--- src/rtl/ada_rx_ctrl_if.sv ---
// Sample delivery port of the ADA capture controller: FIFO head plus
// valid/ready pop handshake towards the bus wrapper / DMA.
interface ada_rx_ctrl_if #(
  parameter int SAMPLE_BITS = 24
);
  logic [SAMPLE_BITS-1:0] rx_data;
  logic                   rx_valid;
  logic                   rx_ready;

  // Capture controller side drives data/valid, consumer drives ready.
  modport master (output rx_data, output rx_valid, input rx_ready);
  modport slave  (input rx_data, input rx_valid, output rx_ready);
endinterface

--- src/rtl/ada_rx_ctrl.sv ---
// ADA audio input capture controller: generates I2S bit clock / word select,
// samples one channel MSB-first with the I2S one-bit delay and buffers the
// assembled samples in a small FIFO popped through a valid/ready port.
module ada_rx_ctrl #(
  parameter int CLK_DIV     = 8,
  parameter int SAMPLE_BITS = 24,
  parameter int FIFO_DEPTH  = 8
) (
  input  logic                               clk,
  input  logic                               rst,
  input  logic                               enable,
  input  logic                               lr_sel,
  output logic                               ada_sck,
  output logic                               ada_ws,
  output logic                               ada_lrs,
  input  logic                               ada_sd,
  ada_rx_ctrl_if.master                      rx_if,
  output logic [$clog2(FIFO_DEPTH+1)-1:0]    fifo_level,
  output logic                               ovf,
  input  logic                               ovf_clr
);

  localparam int PTR_W = $clog2(FIFO_DEPTH);
  localparam int LVL_W = $clog2(FIFO_DEPTH + 1);

  // Serial data synchronizer.
  logic                   sd_meta_q, sd_s_q;
  // Bit clock / frame generation.
  logic [7:0]             div_cnt_q, div_cnt_d;
  logic [5:0]             bit_cnt_q, bit_cnt_d;
  logic                   sck_q, sck_d;
  logic                   ws_q, ws_d;
  logic                   lrs_q, lrs_d;
  logic [SAMPLE_BITS-1:0] shift_q, shift_d;
  // Sample FIFO.
  logic [SAMPLE_BITS-1:0] mem_q [FIFO_DEPTH];
  logic [PTR_W-1:0]       wr_ptr_q, wr_ptr_d;
  logic [PTR_W-1:0]       rd_ptr_q, rd_ptr_d;
  logic [LVL_W-1:0]       level_q, level_d;
  logic                   ovf_q, ovf_d;

  logic                   tick, rise, fall, capture, push, pop, full, wr_en;
  logic [5:0]             slot;
  logic [SAMPLE_BITS-1:0] sample_word;

  // Edge events of the bit clock and capture decision for the current slot.
  always_comb begin
    tick        = enable && (div_cnt_q == 8'(CLK_DIV - 1));
    rise        = tick && !sck_q;
    fall        = tick && sck_q;
    // One-bit I2S delay: the rise after fall number n samples slot bit n-1.
    slot        = bit_cnt_q - 6'd1;
    sample_word = SAMPLE_BITS'({shift_q, sd_s_q});
    capture     = rise && (slot[5] == lrs_q) && (int'(slot[4:0]) < SAMPLE_BITS);
    push        = capture && (int'(slot[4:0]) == SAMPLE_BITS - 1);
  end

  // Next state of the bit clock, word select, L/R select and shift register.
  always_comb begin
    // NOTE: every variable gets a default first so no path leaves it unassigned (no latch).
    div_cnt_d = div_cnt_q;
    bit_cnt_d = bit_cnt_q;
    sck_d     = sck_q;
    ws_d      = ws_q;
    lrs_d     = lrs_q;
    shift_d   = shift_q;
    if (!enable) begin
      div_cnt_d = '0;
      bit_cnt_d = '0;
      sck_d     = 1'b0;
      ws_d      = 1'b0;
      lrs_d     = lr_sel;
      shift_d   = '0;
    end else begin
      div_cnt_d = tick ? 8'd0 : div_cnt_q + 8'd1;
      if (tick) sck_d = !sck_q;
      if (fall) begin
        bit_cnt_d = bit_cnt_q + 6'd1;
        // NOTE: blocking assignments in always_comb, so ws_d sees the new bit_cnt_d.
        ws_d      = bit_cnt_d[5];
      end
      if (capture) shift_d = sample_word;
    end
  end

  // FIFO pointer, level and overflow bookkeeping.
  always_comb begin
    pop      = (level_q != '0) && rx_if.rx_ready;
    full     = (level_q == LVL_W'(FIFO_DEPTH));
    wr_en    = push && (!full || pop);
    wr_ptr_d = wr_en ? wr_ptr_q + PTR_W'(1) : wr_ptr_q;
    rd_ptr_d = pop ? rd_ptr_q + PTR_W'(1) : rd_ptr_q;
    level_d  = level_q + LVL_W'(wr_en) - LVL_W'(pop);
    // A dropped push in the same cycle as a clear leaves the flag set.
    ovf_d    = (ovf_q && !ovf_clr) || (push && !wr_en);
  end

  // All control state, synchronously reset.
  always_ff @(posedge clk) begin
    if (rst) begin
      sd_meta_q <= 1'b0;
      sd_s_q    <= 1'b0;
      div_cnt_q <= '0;
      bit_cnt_q <= '0;
      sck_q     <= 1'b0;
      ws_q      <= 1'b0;
      lrs_q     <= 1'b0;
      shift_q   <= '0;
      wr_ptr_q  <= '0;
      rd_ptr_q  <= '0;
      level_q   <= '0;
      ovf_q     <= 1'b0;
    end else begin
      // NOTE: non-blocking assignments for all flops so every register samples pre-edge values.
      sd_meta_q <= ada_sd;
      sd_s_q    <= sd_meta_q;
      div_cnt_q <= div_cnt_d;
      bit_cnt_q <= bit_cnt_d;
      sck_q     <= sck_d;
      ws_q      <= ws_d;
      lrs_q     <= lrs_d;
      shift_q   <= shift_d;
      wr_ptr_q  <= wr_ptr_d;
      rd_ptr_q  <= rd_ptr_d;
      level_q   <= level_d;
      ovf_q     <= ovf_d;
    end
  end

  // Sample storage written on accepted pushes.
  // NOTE: storage is not reset; emptiness is tracked by the pointers and level only.
  always_ff @(posedge clk) begin
    if (wr_en) mem_q[wr_ptr_q] <= sample_word;
  end

  assign ada_sck        = sck_q;
  assign ada_ws         = ws_q;
  assign ada_lrs        = lrs_q;
  assign rx_if.rx_data  = mem_q[rd_ptr_q];
  assign rx_if.rx_valid = (level_q != '0);
  assign fifo_level     = level_q;
  assign ovf            = ovf_q;

endmodule
--- src/flat_wrapper.sv ---
// flat-port wrapper written by rule: the top's interface ports become plain ports
module ada_rx_ctrl_flat 
#(
  parameter int CLK_DIV     = 8,
  parameter int SAMPLE_BITS = 24,
  parameter int FIFO_DEPTH  = 8
)
  (clk, rst, enable, lr_sel, ada_sck, ada_ws, ada_lrs, ada_sd, fifo_level, ovf, ovf_clr, rx_if_rx_data, rx_if_rx_valid, rx_if_rx_ready);
  ada_rx_ctrl_if #(.SAMPLE_BITS(SAMPLE_BITS)) rx_if_i ();
  input  logic clk;
  input  logic rst;
  input  logic enable;
  input  logic lr_sel;
  output logic ada_sck;
  output logic ada_ws;
  output logic ada_lrs;
  input  logic ada_sd;
  output logic [$clog2(FIFO_DEPTH+1)-1:0] fifo_level;
  output logic ovf;
  input  logic ovf_clr;
  output wire logic [$bits(rx_if_i.rx_data)-1:0] rx_if_rx_data;
  output wire logic [$bits(rx_if_i.rx_valid)-1:0] rx_if_rx_valid;
  input wire logic [$bits(rx_if_i.rx_ready)-1:0] rx_if_rx_ready;
  assign rx_if_rx_data = rx_if_i.rx_data;
  assign rx_if_rx_valid = rx_if_i.rx_valid;
  assign rx_if_i.rx_ready = rx_if_rx_ready;
  ada_rx_ctrl #(.CLK_DIV(CLK_DIV), .SAMPLE_BITS(SAMPLE_BITS), .FIFO_DEPTH(FIFO_DEPTH)) u_core (.clk(clk), .rst(rst), .enable(enable), .lr_sel(lr_sel), .ada_sck(ada_sck), .ada_ws(ada_ws), .ada_lrs(ada_lrs), .ada_sd(ada_sd), .rx_if(rx_if_i), .fifo_level(fifo_level), .ovf(ovf), .ovf_clr(ovf_clr));
endmodule
--- config.mk ---
export PLATFORM = asap7
export DESIGN_NAME = ada_rx_ctrl_flat
export DESIGN_NICKNAME = d
export VERILOG_FILES = /design/src/rtl/ada_rx_ctrl_if.sv /design/src/rtl/ada_rx_ctrl.sv /design/src/flat_wrapper.sv
export SDC_FILE = /design/constraint.sdc
export NUM_CORES = 1
export LEC_CHECK = 0
export BUFFER_PORTS_ARGS = -buffer_cell BUFx2_ASAP7_75t_R
export CAP_MARGIN = 40
export CORE_MARGIN = 1
export CORE_UTILIZATION = 62
export CORNER = BC
export CTS_BUF_LIST = BUFx4_ASAP7_75t_R BUFx8_ASAP7_75t_R BUFx16f_ASAP7_75t_R
export DETAILED_ROUTE_END_ITERATION = 6
export PLACE_DENSITY = 0.82
export SETUP_SLACK_MARGIN = 10.0
export SKIP_CTS_REPAIR_TIMING = 1
export SLEW_MARGIN = 20
export SYNTH_ARGS = -nofsm -noshare
export SYNTH_HDL_FRONTEND = slang
export SYNTH_SLANG_ARGS = --single-unit
--- constraint.sdc ---
# times in ps, capacitances in fF
create_clock -name clk -period 310 [get_ports clk]
set_clock_uncertainty 15 [all_clocks]
set_input_delay 31 -clock clk [delete_from_list [all_inputs] [get_ports clk]]
set_output_delay 31 -clock clk [all_outputs]
set_load 3 [all_outputs]
==> results of run 1 <==
through the flow:
step                hold slack, ps  cells  setup TNS (ps)
floorplan                     11.2   1259               0
global placement              17.9   1353               0
detailed placement            18.0   1353               0
CTS                          -48.9   1397           -24.9
global route                  1.54   1434           -3.68
finish                        3.26   1434               0
registers in the layout (all words and copies together) (netlist names), named ones only:
| signal | flops |
|---|---|
| u_core.sd_meta_q | 1 |
| u_core.sd_s_q | 1 |
| u_core.wr_ptr_q | 3 |
| u_core.ada_ws | 1 |
| u_core.ada_sck | 1 |
| u_core.rd_ptr_q | 3 |
| u_core.bit_cnt_q | 5 |
| u_core.div_cnt_q | 8 |
| u_core.ada_lrs | 1 |
| u_core.mem_q | 192 |
| u_core.shift_q | 23 |
| u_core.ovf | 1 |
| u_core.fifo_level | 4 |
final cells by class:
type	count	share of cell area
flip-flops and latches	247	0.406
clock buffers	42	0.0377
well taps	120	0.0197
multi-input cells	808	0.447
repair buffers	103	0.0597
inverters	112	0.0279
clock inverters	2	0.000987
power breakdown:
group	switching (W)	internal, W
logic	0.000249	0.000267
clock network	0.000415	0.000553
registers	0.00000989	0.00122
worst max path at each step:
stage | cells past startpoint | slack (ps) | to
floorplan | 9 | 28 | u_core.fifo_level[2]
global placement | 7 | 39 | u_core.mem_q[0][11]
detailed placement | 7 | 33 | u_core.mem_q[1][6]
CTS | 6 | -3 | rx_if_rx_data[5]
global route | 7 | -1 | rx_if_rx_data[5]
finish | 7 | 5 | rx_if_rx_data[5]
metal layers:
| metal | global-route usage | routed length (um) |
|---|---|---|
| M5 | 0.0149 | 48 |
| M3 | 0.205 | 1480 |
| M2 | 0.231 | 1130 |
| M7 | 0 | 0 |
| M4 | 0.0169 | 274 |
| M6 | 0 | 0 |
cells by family (layout without fill, tap and decap cells):
family          Yosys count  count (layout)
simple gates            426             426
compound gates          368             368
flops                   247             247
buf+inv                 204             259
xor+xnor                 13              13
fa+ha+maj                 1               1
cells in the mapped netlist:
cell type	instances
NAND2x1	302
DFFHQNx1	247
OA21x2	217
INVx1	112
OA211x2	96
BUFx2	63
OR3x1	35
OAI21x1	29
OR2x2	29
AO21x1	24
AND3x1	19
BUFx3	17
AND2x2	14
OR4x1	11
XNOR2x2	7
BUFx12f	6
NOR2x1	6
XOR2x2	6
BUFx6f	4
OR5x1	4
BUFx4f	2
NOR3x1	2
OR5x2	2
AND4x1	1
AO211x2	1
AOI21x1	1
FAx1	1
NAND3x1	1
critical path, stage by stage, from the launching register on:
cell,delay (ps)
DFFHQNx2,42
BUFx6f,18
BUFx10,22
NAND2x1,8
OA211x2,28
OR3x1,21
OA21x2,13
BUFx2,17
==> summary.md, run 1 <==
| Metric | Value |
|---|---|
| Outcome | finished, final reports clean |
| Vias/cell | 7.37 |
| Critical path capture point type | output port |
| Final GP Congestion | 0.539 |
| Syn Nets | 1267 |
| Worst hold-check path type | in2reg |
| Largest net degree at the start of global routing | 74 |
| Reg2reg path depth | 7 |
| GR Util All Layers | 0.0964 |
| Die height | roughly 18 um |
| Leakage | 136 nW |
| TritonCTS clock tree | done |
| Multi-input logic area | 79.3 um2 |
| Critical Path RT | ~260 ps |
| Post-synthesis adder-cell area fraction | 0.00124 |
| Critical Path Source Type | flip-flop |
| Setup Crit Path Kind | reg2out |
| Xor and xnor fraction of the mapped netlist area | 0.0127 |
| Register area share after synthesis | 0.437 |
| Placed wire-length estimate | 1610 um |
| Fill count | between 1000 and 1500 |
| Die Width | between 15 and 20 um |
| Post-place instance area | around 170 um2 |
| Simple-Gate Fraction of Synth Area | 0.230 |
| Final Cell Area | between 150 and 200 um2 |
| Num Clock Sinks | 247 |
| Hold Vio Cnt, Final | 0 |
| FF-to-FF End | u_core.mem_q[0][9] |
| Core Box Area | approximately 260 um2 |
| Skew-Pair Late Insertion Delay | 75 ps |
| CP arrival | 259 ps |
| 1st-iter DRT viols | 180 |
| Commonest non-fill, non-tap cells in the layout | 302 x NAND2x1, 245 x DFFHQNx1, 217 x OA21x2 |
| WHS Path Cells | 6 |
| Setup WS post-layout | 4.56 ps |
| H-tree Lvls | 1 |
| First-pass DRT Iterations | 4 |
| Post-Synthesis Cells | 1259 |
| Yosys warnings | 1 |
| Worst reg2reg startpoint | u_core.div_cnt_q[0] |
| Worst-path maximum fanout | 33 |
| Setup WS pre-CTS | 32.8 ps |
| Fin nets | about 1300 |
| PortBufs | 39 |
| Starting Density | 0.626 |
| Die Area | 335 um2 |
| Final setup vio count | 0 |
| Period utilization | 0.985 |
| Max cap viols | 0 |
| Final slew viol count | 0 |
| Slew margin rel. | 0.722 |
| Overflow left after global routing | 0 |
| Max VDD drop | 8250 uV |
| Vias | ~11000 |
| Root Buffer | BUFx4 |
| Vias in the first global route | 9673 |
| F_max | around 3.3 GHz |
| Post-route ant nets | 0 |
| Largest family of logic cells by synthesized area | compound AO/OA/AOI/OAI gates |
| Synthesized cell area | 165 um2 |
| Yosys reg bits | 247 |
| FF-to-FF setup slack | 28 ps |
| First-pass GRT wire length | 4460 um |
| Final core occ | 0.673 |
| Final Power | 0.00271 W |
| Area added between synthesis and finish | 7.62% |
| Compound-Gate Fraction of Synth Area | 0.238 |
| Drt wl/cell | 2.04 um |
| Storage cell area | 72.1 um2 |
| Clock Path Buffers | 3 |
| Rows | 60 |
| Worst Hold Path EP | u_core.rd_ptr_q[0] |
| RSZ-0062 raised after global routing | true |
| Yosys cell types | 28 |
| Pwr/cell area | 15300 mW/mm2 |
| Reg clk slew, reported paths | 12 ps |
| Area leader, netlist | DFFHQNx1 |
| Avg Inst Size Synth | ~0.13 um2 |
| Min-delay src | rx_if_rx_ready |
| Yosys top cell area share | 0.437 |
| Commonest non-fill, non-tap cell in the layout | NAND2x1 |
| Top post-synthesis cells by area | DFFHQNx1 44%, NAND2x1 16%, OA21x2 13% |
| DRC Markers | 0 |
| Sum of routed wire length over all layers | 2930 um |
| Fraction of layout cells with a size suffix above 1 | 0.398 |
| Crit path time final | ~310 ps |
| IO Pins | 40 |
| Least-Margin Pin Slew | 88.9 ps |
| TritonCTS buffer count | 28 |
| Diode count | 0 |
No activity file was read; power rests on OpenSTA's default activity.
==> run 2: changes to the inputs <==
==> constraint.sdc (replaced) <==
# times in ps, capacitances in fF
create_clock -name clk -period 290 [get_ports clk]
set_clock_uncertainty 15 [all_clocks]
set_input_delay 29 -clock clk [delete_from_list [all_inputs] [get_ports clk]]
set_output_delay 29 -clock clk [all_outputs]
set_load 3 [all_outputs]
==> run 2 against run 1 <==
Against the previous run:
- largest cell class unchanged
- cell count grew 2.2%
- first-iteration DRC count grew 29%
- global-route usage grew 0.24 points
- combinational power grew 38%
- flip-flop and latch count is the same
- via count grew 3.4%
- die area is the same
- non-clock buffer count grew 25
- clock power grew 13%
- sequential share of layout area shrank 1.5 points
- hold slack gained 2.4 ps
- the run now ends with negative setup slack unresolved
- final area grew 3.9%
==> summary.md, run 2 (synthesis gave the netlist of run 1 again) <==
| Metric | Value |
|---|---|
| Min-delay src | enable |
| Final GP Congestion | ~0.54 |
| Starting Density | 0.626 |
| Critical Path Source Type | flip-flop |
| Rows | 60 |
| Placed insts | approximately 1400 |
| NetSw | between 0.0007 and 0.0008 W |
| Final slew viol count | 0 |
| DRC Markers | 0 |
| Setup Crit Path Kind | reg2out |
| Pwr/cell area | approximately 17000 mW/mm2 |
| Most frequent CP cell | BUFx6f |
| Clock network fraction of design power | 0.350 |
| Critical-path top delay cell | DFFHQNx2 |
| Worst-path maximum fanout | 5 |
| Largest net degree at the start of global routing | 68 |
| Crit path time final | 303 ps |
| PortBufs | 39 |
| Flop pwr share | 0.421 |
| Area added between synthesis and finish | 11.9% |
| First-pass DRT Iterations | 4 |
| Crit path buf inv count | 4 |
| Skew-Pair Late Insertion Delay | 74 ps |
| Diode count | 0 |
| Worst reg2reg startpoint | u_core.div_cnt_q[2] |
| Max cap viols | 0 |
| Hold Vio Cnt, Final | 0 |
| F_max | 3.30 GHz |
| Clock Path Buffers | 3 |
| Delay-heaviest family, CP | buffers and inverters |
| Max VDD drop | 9490 uV |
| Vias in the first global route | ~9500 |
| Die Area | 335 um2 |
| Commonest non-fill, non-tap cell in the layout | NAND2x1 |
| Crit path largest cell delay | 44 ps |
| 1st-iter DRT viols | 232 |
| Fraction of layout cells with a size suffix above 1 | 0.420 |
| Placed wire-length estimate | 1690 um |
| Reg clk slew, reported paths | 13 ps |
| Period utilization | 1.04 |
| Final setup vio count | 24 |
| GR Util All Layers | 0.0987 |
| Critical Path RT | 246 ps |
| Core Box Area | 263 um2 |
| Slew margin rel. | 0.692 |
| Least-Margin Pin Slew | around 98 ps |
| Die Width | 18.3 um |
| Switching share of power | 0.250 |
| Drt wl/cell | roughly 2.1 um |
| Worst hold-check path type | in2reg |
| Int Power | 0.00234 W |
| Vias | 10900 |
| Fin nets | 1333 |
| Outcome | finished, violations left |
| CP arrival | 259 ps |
| Fin cells | 1465 |
| Setup WS pre-CTS | between 20 and 30 ps |
| TritonCTS clock tree | done |
| Setup TNS | -165 ps |
| Die height | 18.3 um |
| Num Clock Sinks | 247 |
| Post-route ant nets | 0 |
| Sum of routed wire length over all layers | 3100 um |
| H-tree Lvls | 1 |
| Critical path capture point type | output port |
| Leakage | 148 nW |
| Largest register by flop count | u_core.mem_q |
| First-pass GRT wire length | 4530 um |
| Setup WS post-layout | -13.0 ps |
| IO Pins | 40 |
| RSZ-0062 raised after global routing | true |
| Biggest regs | u_core.mem_q (192), u_core.shift_q (23), u_core.div_cnt_q (8) |
| Max FFs per register | 192 |
| Gate power share | 0.229 |
| Violated checks | negative setup slack |
| Crit-path cells | BUFx3 -> BUFx6f -> BUFx24 -> NAND2x2 -> OA211x2 -> OR3x1 -> OA21x2 -> BUFx6f |
| Root Buffer | BUFx4 |
| Vias/cell | 7.45 |
| TritonCTS buffer count | 28 |
| Commonest non-fill, non-tap cells in the layout | 291 x NAND2x1, 245 x DFFHQNx1, 217 x OA21x2 |
| Overflow left after global routing | 0 |
==> run 2: changes by cell type in the layout (fill, tap and decap cells not counted), moves of 7 or more <==
cell / before / now
BUFx8: 30 / 37
NAND2x2: 0 / 11
NAND2x1: 302 / 291
BUFx2: 60 / 46
BUFx6f: 17 / 39
BUFx3: 16 / 23
==> run 2: worst min-delay path, stage by stage <==
cell and delay, ps:
BUFx2 10, BUFx2 12, BUFx2 12, BUFx2 14, BUFx2 16, AND3x1 12
==> run 2: final timing paths <==
path | endpoint | slack [ps] | depth (start not counted)
setup / recovery | rx_if_rx_data[16] | -13 | 8
hold / removal | u_core.div_cnt_q[1] | 6 | 6
hold reg to reg | u_core.sd_s_q | 29 | 2
setup reg to reg | u_core.mem_q[5][21] | 14 | 7
==> run 2: power groups by stage <==
| stage | clock [W] | sequential (W) | combinational, W |
|---|---|---|---|
| 4_1_cts | 0.00110 | 0.00132 | 0.000495 |
| 6_report | 0.00109 | 0.00131 | 0.000714 |
| 2_1_floorplan | 0 | 0.00135 | 0.000426 |
| 3_3_place_gp | 0 | 0.00136 | 0.000492 |
| 3_5_place_dp | 0 | 0.00136 | 0.000494 |
| 5_1_grt | 0.00114 | 0.00131 | 0.000735 |
==> run 2: layout make-up <==
type | instances | area, um2
Timing Repair Buffer | 128 | 16.2
Clock buffer | 46 | 7.25
Multi-Input combinational cell | 808 | 80.0
Sequential cell | 247 | 72.1
Clock inverter | 4 | 0.262
Inverter | 112 | 5.02
Tap cell | 120 | 3.50
Fill cell | 1306 | 79.0
==> run 2: through the flow <==
step | hold WS (ps) | cell area, um2 | power [W] | utilization
2_1_floorplan | 9.21 | 165 | 0.00178 | -
3_3_place_gp | 17.9 | 167 | 0.00185 | 0.635
3_5_place_dp | 18.3 | 167 | 0.00185 | 0.635
4_1_cts | -51.4 | 175 | 0.00291 | 0.663
5_1_grt | 1.10 | 184 | 0.00319 | 0.700
6_report | 5.64 | 184 | 0.00312 | 0.700
==> run 2: layer usage <==
layer | wire [um] | GRT usage | part of all wire | vias up
M1 | - | - | - | 4285
M2 | 1210 | 0.243 | 0.39 | 6038
M7 | 0 | 0 | 0 | -
M6 | 0 | 0 | 0 | 0
M4 | 302 | 0.0161 | 0.097 | 62
M3 | 1520 | 0.203 | 0.49 | 536
M5 | 63 | 0.0181 | 0.020 | 0
==> run 3: changes to the inputs <==
--- a/config.mk
+++ b/config.mk
@@ -14,7 +14,6 @@
 export DETAILED_ROUTE_END_ITERATION = 6
 export PLACE_DENSITY = 0.82
 export SETUP_SLACK_MARGIN = 10.0
-export SKIP_CTS_REPAIR_TIMING = 1
 export SLEW_MARGIN = 20
 export SYNTH_ARGS = -nofsm -noshare
 export SYNTH_HDL_FRONTEND = slang
==> run 3 against run 2 <==
Against the previous run:
- total power decreased by 2.0%
- routed wire length decreased by 1.0%
- sequential power about the same
- critical path type unchanged
- clock power about the same
- the run still ends with negative setup slack unresolved
==> summary.md, run 3 (synthesis gave the netlist of run 1 again) <==
| Metric | Value |
|---|---|
| Commonest non-fill, non-tap cells in the layout | 296 x NAND2x1, 245 x DFFHQNx1, 217 x OA21x2 |
| Period utilization | 1.04 |
| Worst-path maximum fanout | 38 |
| Worst hold-check path type | in2reg |
| Violated checks | negative setup slack |
| Min-delay src | ovf_clr |
| Delay-heaviest family, CP | compound AO/OA/AOI/OAI gates |
| Die Width | between 15 and 20 um |
| Crit-path cells | BUFx6f -> OA211x2 -> OR3x1 -> OA21x2 -> BUFx2 |
| Hold Vio Cnt, Final | 0 |
| Least-Margin Pin Slew | 94.4 ps |
| Pwr/cell area | 16800 mW/mm2 |
| Largest register by flop count | u_core.mem_q |
| Root Buffer | BUFx4 |
| Critical-path top delay cell | DFFHQNx2 |
| F_max | 3.31 GHz |
| Setup Crit Path Kind | reg2out |
| Crit path buf inv count | 2 |
| Commonest non-fill, non-tap cell in the layout | NAND2x1 |
| RSZ-0062 raised after global routing | true |
| Fin nets | around 1300 |
| Largest net degree at the start of global routing | 49 |
| CP arrival | 258 ps |
| Clock network fraction of design power | 0.358 |
| Rows | 60 |
| Die Area | 335 um2 |
| Critical path capture point type | output port |
| Vias in the first global route | 9782 |
| Setup WS post-layout | -11.9 ps |
| First-pass GRT wire length | 4790 um |
| Max VDD drop | 9430 uV |
| Critical Path Source Type | flip-flop |
| PortBufs | 39 |
| Starting Density | 0.626 |
| Final setup vio count | 24 |
| Vias | 10900 |
| H-tree Lvls | 1 |
| DRC Markers | 0 |
| Vias/cell | 7.47 |
| Fraction of layout cells with a size suffix above 1 | 0.412 |
| Flop pwr share | 0.429 |
| Post-route ant nets | 0 |
| Switching share of power | 0.250 |
| IO Pins | 40 |
| First-pass DRT Iterations | 3 |
| Drt wl/cell | 2.11 um |
| Core Box Area | roughly 260 um2 |
| Sum of routed wire length over all layers | about 3100 um |
| Area added between synthesis and finish | 10.4% |
| Reg clk slew, reported paths | approximately 13 ps |
| Biggest regs | u_core.mem_q (192), u_core.shift_q (23), u_core.div_cnt_q (8) |
| Setup WS pre-CTS | about 25 ps |
| GR Util All Layers | 0.106 |
| Placed wire-length estimate | 1690 um |
| Setup TNS | -168 ps |
| Max cap viols | 0 |
| Final GP Congestion | 0.538 |
| Outcome | finished, violations left |
| NetSw | 0.000764 W |
| Num Clock Sinks | around 250 |
| Overflow left after global routing | 0 |
| Final slew viol count | 0 |
| TritonCTS buffer count | 28 |
| Die height | 18.3 um |
| Crit path time final | 302 ps |
| Critical Path RT | 246 ps |
| Int Power | 0.00229 W |
| Slew margin rel. | 0.705 |
| Skew-Pair Late Insertion Delay | 75 ps |
| Gate power share | 0.213 |
| Clock Path Buffers | 3 |
| Crit path largest cell delay | 50 ps |
| Diode count | 0 |
| Worst reg2reg startpoint | u_core.div_cnt_q[2] |
| Max FFs per register | 192 |
| TritonCTS clock tree | done |
| 1st-iter DRT viols | 191 |
| Leakage | 144 nW |
-- run 3: cell count changes in the layout (fill, tap and decap cells not counted), sizes merged --
cell	before	now
BUF	174	165
-- run 3: timing repair --
action | in CTS | in global routing
pin swaps | 2 | 18
hold endpoints to repair | 19 | 0
setup buffers | 3 | 2
hold buffers | 29 | 0
gates cloned | 6 | 4
resized for setup | 45 | 22
endpoints found under the setup margin | 24 | 24
-- run 3: area by class of cell --
type | count | area [um2]
flip-flops and latches | 247 | 72.1
clock inverters | 4 | 0.262
fillers | 1312 | 81.5
multi-input cells | 808 | 79.7
inverters | 112 | 4.93
clock buffers | 46 | 7.25
well taps | 120 | 3.50
repair buffers | 119 | 14.2
-- run 3: metrics by stage --
stage,utilization,instance area [um2],total power [W],hold slack [ps],std cells
final,0.691,182,0.00306,4.58,1456
after global routing,0.691,182,0.00312,0.368,1456
after floorplan,-,165,0.00178,9.21,1259
after CTS,0.683,180,0.00300,1.55,1450
after detailed placement,0.635,167,0.00185,18.3,1362
after global placement,0.635,167,0.00185,17.9,1362
-- run 3: power groups by stage --
| stage | registers [W] | clock network, W | logic [W] |
|---|---|---|---|
| global route | 0.00131 | 0.00114 | 0.000671 |
| detailed placement | 0.00136 | 0 | 0.000494 |
| CTS | 0.00131 | 0.00110 | 0.000590 |
| finish | 0.00131 | 0.00109 | 0.000651 |
| floorplan | 0.00135 | 0 | 0.000426 |
| global placement | 0.00136 | 0 | 0.000492 |
-- run 3: final timing paths --
kind / cells after the start / slack [ps] / endpoint
worst max register to register: 7 / 18 / u_core.mem_q[5][21]
worst min-delay path: 7 / 5 / u_core.ovf
worst min register to register: 2 / 29 / u_core.sd_s_q
worst max-delay path: 5 / -12 / rx_if_rx_data[4]
-- run 3: per-layer routing --
layer	GRT usage	wire length, um
M5	0.0182	55
M3	0.220	1530
M7	0	0
M4	0.0176	310
M6	0	0
M2	0.257	1180
-- run 3: worst reg2reg max path, delay by kind of cell (launching register included) --
kind	cells	stage delay, ps
and+or+nand+nor	4	141
buffers and inverters	2	45
DFF	1	44
AOI/OAI and AO/OA	1	18
